**src/rtl/prog_cache.sv**
```systemverilog
// Direct-mapped instruction cache: 1-cycle synchronous lookup, single-line
// refill from the SDRAM controller through a mem_req/mem_ack/mem_rvalid handshake.
module prog_cache #(
  parameter int unsigned INDEX_W = 5,
  parameter int unsigned OFFS_W  = 2
) (
  input  logic        clk,
  input  logic        rst,
  input  logic [31:0] prg_address,
  output logic [15:0] instruction,
  output logic        p_cache_miss,
  input  logic        flush,
  output logic        mem_req,
  output logic [31:0] mem_addr,
  input  logic        mem_ack,
  input  logic [15:0] mem_rdata,
  input  logic        mem_rvalid
);

  localparam int unsigned TAG_W = 32 - INDEX_W - OFFS_W;
  localparam int unsigned LINES = 1 << INDEX_W;
  localparam int unsigned WORDS = 1 << (INDEX_W + OFFS_W);

  typedef enum logic [1:0] {LOOKUP, REQ, FILL, DONE} state_t;

  state_t              state_q, state_d;
  logic [31:0]         addr_q, addr_d;
  logic [31:0]         mem_addr_q, mem_addr_d;
  logic                mem_req_q, mem_req_d;
  logic [OFFS_W-1:0]   cnt_q, cnt_d;
  logic [LINES-1:0]    valid_q, valid_d;
  logic                flushed_q, flushed_d;
  logic                fresh_q, fresh_d;

  logic [15:0]         data_ram [WORDS];
  logic [TAG_W-1:0]    tag_ram  [LINES];
  logic [15:0]         instr_q;

  logic [INDEX_W-1:0]  index_q, fill_index;
  logic [TAG_W-1:0]    tag_q;
  logic                hit;
  logic                ram_we, tag_we, rd_en;

  assign index_q    = addr_q[OFFS_W +: INDEX_W];
  assign tag_q      = addr_q[31 -: TAG_W];
  assign fill_index = mem_addr_q[OFFS_W +: INDEX_W];
  assign hit        = valid_q[index_q] & (tag_ram[index_q] == tag_q);
  assign rd_en      = (state_q == LOOKUP);

  // fresh_q marks that addr_q/instr_q were loaded in LOOKUP; the first cycle
  // back from DONE still holds the stale address, so it is reported as a miss.
  assign p_cache_miss = ~hit | (state_q != LOOKUP) | ~fresh_q;
  assign instruction  = instr_q;
  assign mem_req      = mem_req_q;
  assign mem_addr     = mem_addr_q;

  always_comb begin
    state_d    = state_q;
    addr_d     = addr_q;
    mem_addr_d = mem_addr_q;
    mem_req_d  = mem_req_q;
    cnt_d      = cnt_q;
    valid_d    = valid_q;
    flushed_d  = flushed_q;
    fresh_d    = (state_q == LOOKUP);
    ram_we     = 1'b0;
    tag_we     = 1'b0;
    case (state_q)
      LOOKUP: begin
        addr_d = prg_address;
        if (fresh_q && !hit) begin
          state_d                   = REQ;
          mem_req_d                 = 1'b1;
          mem_addr_d                = addr_q;
          mem_addr_d[OFFS_W-1:0]    = '0;
          flushed_d                 = 1'b0;
        end
      end
      REQ: begin
        if (mem_ack) begin
          state_d   = FILL;
          mem_req_d = 1'b0;
          cnt_d     = '0;
        end
      end
      FILL: begin
        if (mem_rvalid) begin
          ram_we = 1'b1;
          cnt_d  = cnt_q + 1'b1;
          if (cnt_q == '1) state_d = DONE;
        end
      end
      DONE: begin
        tag_we = 1'b1;
        if (!flushed_q) valid_d[fill_index] = 1'b1;
        state_d = LOOKUP;
      end
      default: state_d = LOOKUP;
    endcase
    // Flush takes priority over the DONE validation of the fill line.
    if (flush) begin
      valid_d = '0;
      if (state_q != LOOKUP) flushed_d = 1'b1;
    end
  end

  always_ff @(posedge clk or posedge rst) begin
    if (rst) begin
      state_q    <= LOOKUP;
      addr_q     <= '0;
      mem_addr_q <= '0;
      mem_req_q  <= 1'b0;
      cnt_q      <= '0;
      valid_q    <= '0;
      flushed_q  <= 1'b0;
      fresh_q    <= 1'b0;
    end else begin
      state_q    <= state_d;
      addr_q     <= addr_d;
      mem_addr_q <= mem_addr_d;
      mem_req_q  <= mem_req_d;
      cnt_q      <= cnt_d;
      valid_q    <= valid_d;
      flushed_q  <= flushed_d;
      fresh_q    <= fresh_d;
    end
  end

  always_ff @(posedge clk) begin
    if (ram_we) data_ram[{fill_index, cnt_q}] <= mem_rdata;
    if (rd_en)  instr_q <= data_ram[prg_address[INDEX_W+OFFS_W-1:0]];
  end

  always_ff @(posedge clk) begin
    if (tag_we) tag_ram[fill_index] <= mem_addr_q[31 -: TAG_W];
  end

endmodule

```
**config.mk**
```make
export PLATFORM = ihp-sg13g2
export DESIGN_NAME = prog_cache
export DESIGN_NICKNAME = d
export VERILOG_FILES = /design/src/rtl/prog_cache.sv
export SDC_FILE = /design/constraint.sdc
export NUM_CORES = 2
export LEC_CHECK = 0
export BUFFER_PORTS_ARGS = -buffer_cell sg13g2_buf_2
export CORE_MARGIN = 25
export CORE_UTILIZATION = 45
export CTS_CLUSTER_SIZE = 7
export DETAILED_ROUTE_END_ITERATION = 6
export SETUP_SLACK_MARGIN = 0.05
export SKIP_CTS_REPAIR_TIMING = 1
export SLEW_MARGIN = 10
export SYNTH_ARGS = -nofsm -noshare
export SYNTH_HDL_FRONTEND = slang
export SYNTH_SLANG_ARGS = --single-unit
```
**constraint.sdc**
```tcl
create_clock -name clk -period 6.1 [get_ports clk]
set_clock_uncertainty 0.2 [all_clocks]
set_input_delay 0.305 -clock clk [delete_from_list [all_inputs] [get_ports clk]]
set_output_delay 0.305 -clock clk [all_outputs]
set_load 0.05 [all_outputs]
```
# [Word level (Yosys, flattened, before mapping)]
# Memories as Yosys holds them, arrays and structs flattened. A register that Yosys moved wholly into a read port is not among the register bits.
# Cells that the tools add are included.
[op_classes] add_sub_neg=1 order_cmp=3 n_eq_ne=10 muxes=29 bitwise=6 n_reduce_logical=13
[op_table] operator="two-way mux 32 bit" n=3
[op_table] operator="bitwise OR 32 bit" n=1
[op_table] operator="equality test 25 bit" n=1
[op_table] operator="two-way mux 1 bit" n=15
[op_table] operator="less-than comparator 5 x 6 -> 1 bit, second input constant" n=2
[op_table] operator="two-way mux 2 bit" n=6
[op_table] operator="!= test 2 bit, second input constant" n=4
[op_table] operator="case mux 2 bit (4 select lines)" n=1
[op_table] operator="nonzero test 2 bit" n=4
[op_table] operator="equality test 2 bit, second input constant" n=3
[op_table] operator="AND reduction 3 bit" n=2
[op_table] operator="binary-select mux 1 bit (select 5 bit)" n=1
[op_table] operator="demux 1 bit (select 5 bit)" n=1
[op_table] operator="greater-or-equal comparator 5 x 1 -> 1 bit, second input constant" n=1
[op_table] operator="case mux 2 bit (2 select lines)" n=1
[op_table] operator="AND reduction 2 bit" n=2
[op_table] operator="AND reduction 4 bit" n=1
[op_table] operator="adder 2 x 1 -> 2 bit, second input constant" n=1
[op_table] operator="equality test 2 x 1 -> 1 bit, second input constant" n=1
[op_table] operator="logical AND 1 bit" n=2
[op_table] operator="logical NOT 2 bit" n=1
[op_table] operator="!= test 2 x 1 -> 1 bit, second input constant" n=1
[op_table] operator="inverter 1 bit" n=2
[op_table] operator="bitwise OR 1 bit" n=2
[op_table] operator="other kinds (3)" n=3
[word_totals] regBits=101 mem_bits_rw=2848 inputBits=53 output_inout_bits=50 elab_cells=72 mem_count=2
[memory_table] memory="data_ram" depth=128 word_bits=16 read_ports=1 rd_ports_with_merged_regs=1 wr=1 line_no="35" rtl="logic [15:0] data_ram [WORDS];"
[memory_table] memory="tag_ram" depth=32 word_bits=25 read_ports=1 rd_ports_with_merged_regs=0 wr=1 line_no="36" rtl="logic [TAG_W-1:0] tag_ram [LINES];"

# [Depth between registers and ports, before layout]
[depth] depth_word=9 mapped_depth=16 ltp_nobuf=10

# [Least setup slack after synthesis]
# Ideal clock, no wire load.
[synth_path] kind="reg-to-output" from="register addr_q[4]" to="output p_cache_miss" arrival_time_ps=1791 required_time_ps=5595 path_slack_ps=3804 path_stages_with_launch=12 n_path_buf=3 path_cell_list="dfrbpq_1 -> buf_16 -> buf_16 -> buf_16 -> mux4_1 -> mux2_1 -> mux4_1 -> xor2_1 -> nor3_2 -> nand4_1 -> nor4_2 -> nand2b_1"
[synth_between] elab_chain_len=6 word_cells_on_any_way=8 classes_between="eq/ne (1); mux (2); bitwise (4); memory (1)"
[synth_lines] item="start, declared" line_no="27" rtl="logic [31:0] addr_q, addr_d;"
[synth_lines] item="start signal, assigned" line_no="119" rtl="addr_q <= addr_d;"
[synth_lines] item="memory (32 x 25 bit) / binary-select mux 1 bit (select 5 bit) (equally long branches)"
[synth_lines] item="equality test 25 bit / two-way mux 1 bit (equally long branches)" line_no="47" rtl="assign hit = valid_q[index_q] & (tag_ram[index_q] == tag_q);"
[synth_lines] item="bitwise AND 1 bit *" line_no="47"
[synth_lines] item="inverter 1 bit *" line_no="52" rtl="assign p_cache_miss = ~hit | (state_q != LOOKUP) | ~fresh_q;"
[synth_lines] item="bitwise OR 1 bit * (2 in a row)" line_no="52"
[synth_lines] item="end, declared" line_no="11" rtl="output logic p_cache_miss,"
# Mark *: on every way between the ends. The rest lies on a longest branch, timed or not. The select of a mux whose other input is x is not followed.

# [Final worst setup path]
[layout_path] from="register addr_q[2]" to="register mem_addr_q[4] (netlist: mem_addr[4])"
[layout_between] elab_chain_len=6 word_cells_on_any_way=8 classes_between="eq/ne (1); mux (2); bitwise (1); reduce/logical (3); memory (1)"
[layout_lines] item="memory (32 x 25 bit) / binary-select mux 1 bit (select 5 bit) (equally long branches)"
[layout_lines] item="equality test 25 bit / two-way mux 1 bit (equally long branches)" line_no="47"
[layout_lines] item="bitwise AND 1 bit *" line_no="47"
[layout_lines] item="logical NOT 1 bit *" line_no="71" rtl="if (fresh_q && !hit) begin"
[layout_lines] item="logical AND 1 bit *" line_no="71"
[layout_lines] item="AND reduction 2 bit (no source line) *"
[layout_lines] item="end signal, assigned" line_no="120" rtl="mem_addr_q <= mem_addr_d;"
[layout_lines] item="end, declared" line_no="28" rtl="logic [31:0] mem_addr_q, mem_addr_d;"
# Marks and branches as above.
# A chain may end at the register's enable or synchronous reset.

==> impl_results.html <==
<table>
<tr><th>Metric</th><th>Value</th></tr>
<tr><th colspan="2">Worst hold path</th></tr>
<tr><td>Type of the tightest min-delay check</td><td>flip-flop to flip-flop</td></tr>
<tr><th colspan="2">Final layout</th></tr>
<tr><td>Net count reported at finish</td><td>12400</td></tr>
<tr><td>Layout overhead on the synthesized area</td><td>18.0%</td></tr>
<tr><td>Most common cell after layout, fill and taps aside</td><td>sg13g2_mux2_1</td></tr>
<tr><td>Leading cell types in the layout, fill and taps excluded</td><td>3017 x sg13g2_mux2_1, 2963 x sg13g2_dfrbpq_1, 2864 x sg13g2_tiehi</td></tr>
<tr><td>Fraction of layout cells with a size suffix above 1</td><td>0.0539</td></tr>
<tr><th colspan="2">Clock tree</th></tr>
<tr><td>Number of clock sinks</td><td>2963</td></tr>
<tr><td>Post-CTS clock slew at the launch and capture registers of the worst setup and hold paths</td><td>0.02 ns</td></tr>
<tr><td>Clock tree from TritonCTS</td><td>built</td></tr>
<tr><td>Clock root buffer</td><td>sg13g2_buf_16</td></tr>
<tr><td># H-tree levels</td><td>6</td></tr>
<tr><td>Clock buffers created by TritonCTS</td><td>493</td></tr>
<tr><td>Maximum count of clock buffers along a single path</td><td>4</td></tr>
<tr><td>Clk Latency, worst-skew pair</td><td>0.51 ns</td></tr>
<tr><th colspan="2">Place</th></tr>
<tr><td>Half-perimeter wire length of the detailed placement result</td><td>400000 microns</td></tr>
<tr><td>DP Worst Slack</td><td>1.86 ns</td></tr>
<tr><td>Placer Congestion</td><td>0.486</td></tr>
<tr><td>Count of port buffers added during placement</td><td>100</td></tr>
<tr><th colspan="2">Detailed routing</th></tr>
<tr><td>Metal3 WL post-DR</td><td>246000 microns</td></tr>
<tr><td>Overall via count from detail_route</td><td>78400</td></tr>
<tr><td>Sum of Metal4 wire segment lengths after detailed routing</td><td>7830 microns</td></tr>
<tr><td>Drt total wl</td><td>534000 microns</td></tr>
<tr><td>Post-route DRC violation count</td><td>0</td></tr>
<tr><td>Number of routed nets with antenna violations</td><td>0</td></tr>
<tr><td>DR vias/cell</td><td>6.31</td></tr>
<tr><td>Top layer reached by signal wires</td><td>Metal5</td></tr>
<tr><td>Wirelength per Cell</td><td>43.0 microns</td></tr>
<tr><td>First-iteration detailed-routing DRC count</td><td>3726</td></tr>
<tr><td>Wire length the detailed router placed on Metal2</td><td>280000 microns</td></tr>
<tr><td>First-pass iteration count of the detailed router</td><td>5</td></tr>
<tr><th colspan="2">Die</th></tr>
<tr><td>DIE AREA</td><td>0.630 sq mm</td></tr>
<tr><td>Die X-Extent</td><td>794 microns</td></tr>
<tr><td>Top-Level Pins</td><td>103</td></tr>
<tr><td>Number of tapcells</td><td>0</td></tr>
<tr><td>Floorplan row count</td><td>196</td></tr>
<tr><td>Core region area</td><td>0.551 sq mm</td></tr>
<tr><td>Effective utilization at floorplan</td><td>0.452</td></tr>
<tr><td>Die height</td><td>794 microns</td></tr>
<tr><th colspan="2">Synthesis</th></tr>
<tr><td>Netlist Area Pre-Place</td><td>0.249 sq mm</td></tr>
<tr><td>Count of yosys warnings during synthesis</td><td>1</td></tr>
<tr><td>Number of distinct library cells after synthesis</td><td>41</td></tr>
<tr><td>Leading area contributor after synthesis</td><td>sg13g2_dfrbpq_1</td></tr>
<tr><td>Share of synthesized area occupied by flip-flops and latches</td><td>0.583</td></tr>
<tr><td>Fraction of synthesized cell area taken by the top area cell type</td><td>0.583</td></tr>
<tr><td>Synthesized instance count</td><td>8683</td></tr>
<tr><td>Register bit total from synthesis</td><td>2963</td></tr>
<tr><td>Main synth FF type</td><td>sg13g2_dfrbpq_1</td></tr>
<tr><td>Avg Cell Area, Syn</td><td>28.7 sq um</td></tr>
<tr><td>Largest cells by area after synthesis</td><td>sg13g2_dfrbpq_1 58%, sg13g2_mux2_1 22%, sg13g2_mux4_1 12%</td></tr>
<tr><th colspan="2">Run</th></tr>
<tr><td>Maxcap violations</td><td>0</td></tr>
<tr><th colspan="2">Critical path</th></tr>
<tr><td>Worst Path Required</td><td>6.28 ns</td></tr>
<tr><td>WS Path Type</td><td>flip-flop to flip-flop</td></tr>
<tr><td>Endpoint kind of the worst setup timing path</td><td>flip-flop</td></tr>
<tr><td>Cell with the largest stage delay on the worst path</td><td>sg13g2_buf_1</td></tr>
<tr><td>Worst-path cell chain</td><td>buf_2, buf_1, buf_1, mux4_1, nor3_1, or4_1, a221oi_1, xor2_1, nor3_2, nand4_1, nor4_2, nor2_2, buf_1, buf_1, buf_1, mux2_1</td></tr>
<tr><td>Most frequent cell on the critical path</td><td>sg13g2_buf_1</td></tr>
<tr><td>Crit start category</td><td>flip-flop</td></tr>
<tr><td>Critical path peak fanout</td><td>8</td></tr>
<tr><td>Buf/Inv on CP</td><td>6</td></tr>
<tr><td>Worst stage delay on the critical path</td><td>0.37 ns</td></tr>
<tr><td>Cell type group with the largest total delay on the critical path</td><td>buffers and inverters</td></tr>
<tr><td>Arrival time reported for the critical path endpoint</td><td>4.48 ns</td></tr>
<tr><th colspan="2">Timing</th></tr>
<tr><td>Number of max-fanout violations in the final report</td><td>4</td></tr>
<tr><td>Least setup slack across all paths after layout</td><td>1.80 ns</td></tr>
<tr><td>Hold Violations, Final</td><td>0</td></tr>
<tr><td>Post-Route Setup TNS</td><td>0 ns</td></tr>
<tr><td>Normalized max-slew margin</td><td>0.367</td></tr>
<tr><td>Tightest Pin Transition</td><td>1.59 ns</td></tr>
<tr><td>Fraction of the cycle the final worst path needs</td><td>0.706</td></tr>
<tr><td>Time the worst path needs with I/O delays and setup</td><td>4.30 ns</td></tr>
<tr><td>Achievable clock frequency</td><td>232 MHz</td></tr>
<tr><td>Hold slack</td><td>0.0801 ns</td></tr>
<tr><td>Count of final max-slew check failures</td><td>0</td></tr>
<tr><td>RSZ-0062 raised after global routing</td><td>no</td></tr>
<tr><td>Number of endpoints failing setup at the final stage</td><td>0</td></tr>
<tr><th colspan="2">Power and ir drop</th></tr>
<tr><td>Leakage component of the power</td><td>18200 nW</td></tr>
<tr><td>Power per Cell Area</td><td>205 mW/mm^2</td></tr>
<tr><td>Largest voltage drop on the vdd net</td><td>9220 uV</td></tr>
<tr><td>Total Power</td><td>60.3 mW</td></tr>
<tr><th colspan="2">Global route</th></tr>
<tr><td>Global-route wire length before repair</td><td>760000 microns</td></tr>
<tr><td>Pin count of the biggest net entering global routing</td><td>17</td></tr>
<tr><td>Number of global-route vias before repair</td><td>85900</td></tr>
<tr><td>Global-route congestion overflow total</td><td>0</td></tr>
<tr><td>Global-route usage over all layers</td><td>0.105</td></tr>
<tr><td>Antenna violations before repair</td><td>8</td></tr>
<tr><th colspan="2">Outcome</th></tr>
<tr><td>Failing checks</td><td>fanout limit</td></tr>
<tr><td>Status</td><td>finished, violations left</td></tr>
</table>
through the flow:
| step | std cells | utilization | instance area, sq um |
|---|---|---|---|
| after floorplan | 11500 | - | 270000 |
| after global placement | 11800 | 0.489 | 269000 |
| after detailed placement | 11800 | 0.489 | 269000 |
| after CTS | 12400 | 0.532 | 293000 |
| after global routing | 12400 | 0.534 | 294000 |
| final | 12400 | 0.534 | 294000 |
layer usage:
layer	global-route usage	up-vias
Metal1	-	39700
Metal2	0.247	37800
Metal3	0.178	900
Metal5	0.0000688	-
Metal4	0.00139	16
final cells by class:
cell class | instances | area, sq um
Multi-Input combinational cell | 4674 | 93400
Sequential cell | 2963 | 145000
Fill cell | 27300 | 257000
Inverter | 9 | 59.9
Clock buffer | 517 | 23500
Timing Repair Buffer | 1389 | 11000
Clock inverter | 2 | 16.3
Antenna cell | 1 | 5.44
Tie cell | 2866 | 20800
where the power goes:
group	switching [mW]	internal, mW	total, mW
clock	6.18	12.3	18.5
sequential	1.51	31.4	32.9
combinational	4.20	4.78	8.98
registers in the layout, indices dropped and copies added, names as in the netlist:
name / cells
addr_q: 30
cnt_q: 2
data_ram: 2048
flushed_q: 1
fresh_q: 1
instruction: 16
mem_addr: 30
mem_req: 1
state_q: 2
tag_ram: 800
valid_q: 32
worst min-delay path, delay by kind of cell (launching register included):
| kind | cells | cell delay, ns |
|---|---|---|
| flip-flops | 1 | 0.17 |
| AO/OA/AOI/OAI | 1 | 0.04 |
| AND/OR/NAND/NOR | 1 | 0.03 |
cells by family (layout without fill, tap and decap cells):
group,count (synthesis),after routing,synth area share
XOR/XNOR,21,21,0.00122
flip-flops,2963,2963,0.583
other,2,2867,0.0000583
multiplexers,3834,3834,0.345
AND/OR/NAND/NOR,593,593,0.0204
buffers and inverters,1044,1917,0.0419
AO/OA/AOI/OAI,226,226,0.00873
synth_stat cells, drive strengths merged (2+ instances only):
cell / n
and4: 2
o21ai: 75
dfrbpq: 2963
nand4: 16
buf: 1035
nor4: 18
a221oi: 12
or2: 20
or4: 5
xor2: 10
a22oi: 26
a21oi: 111
mux2: 3018
a21o: 2
nor2: 151
nand2b: 65
nand3b: 6
mux4: 816
nor2b: 37
nand2: 165
nand3: 27
inv: 9
or3: 3
nor3: 47
xnor2: 11
and3: 2
and2: 29
final timing paths:
check | slack [ns] | depth (start not counted) | from | to
setup / recovery | 1.80 | 16 | addr_q[2] | mem_addr[4]
hold / removal | 0.08 | 2 | valid_q[14] | valid_q[14]
setup reg to reg | 1.80 | 16 | addr_q[2] | mem_addr[4]
hold reg to reg | 0.08 | 2 | valid_q[14] | valid_q[14]
max in group asynchronous | 3.90 | 8 | rst | valid_q[7]
min in group asynchronous | 0.33 | 3 | rst | addr_q[11]
No activity file was read; power rests on OpenSTA's default activity.
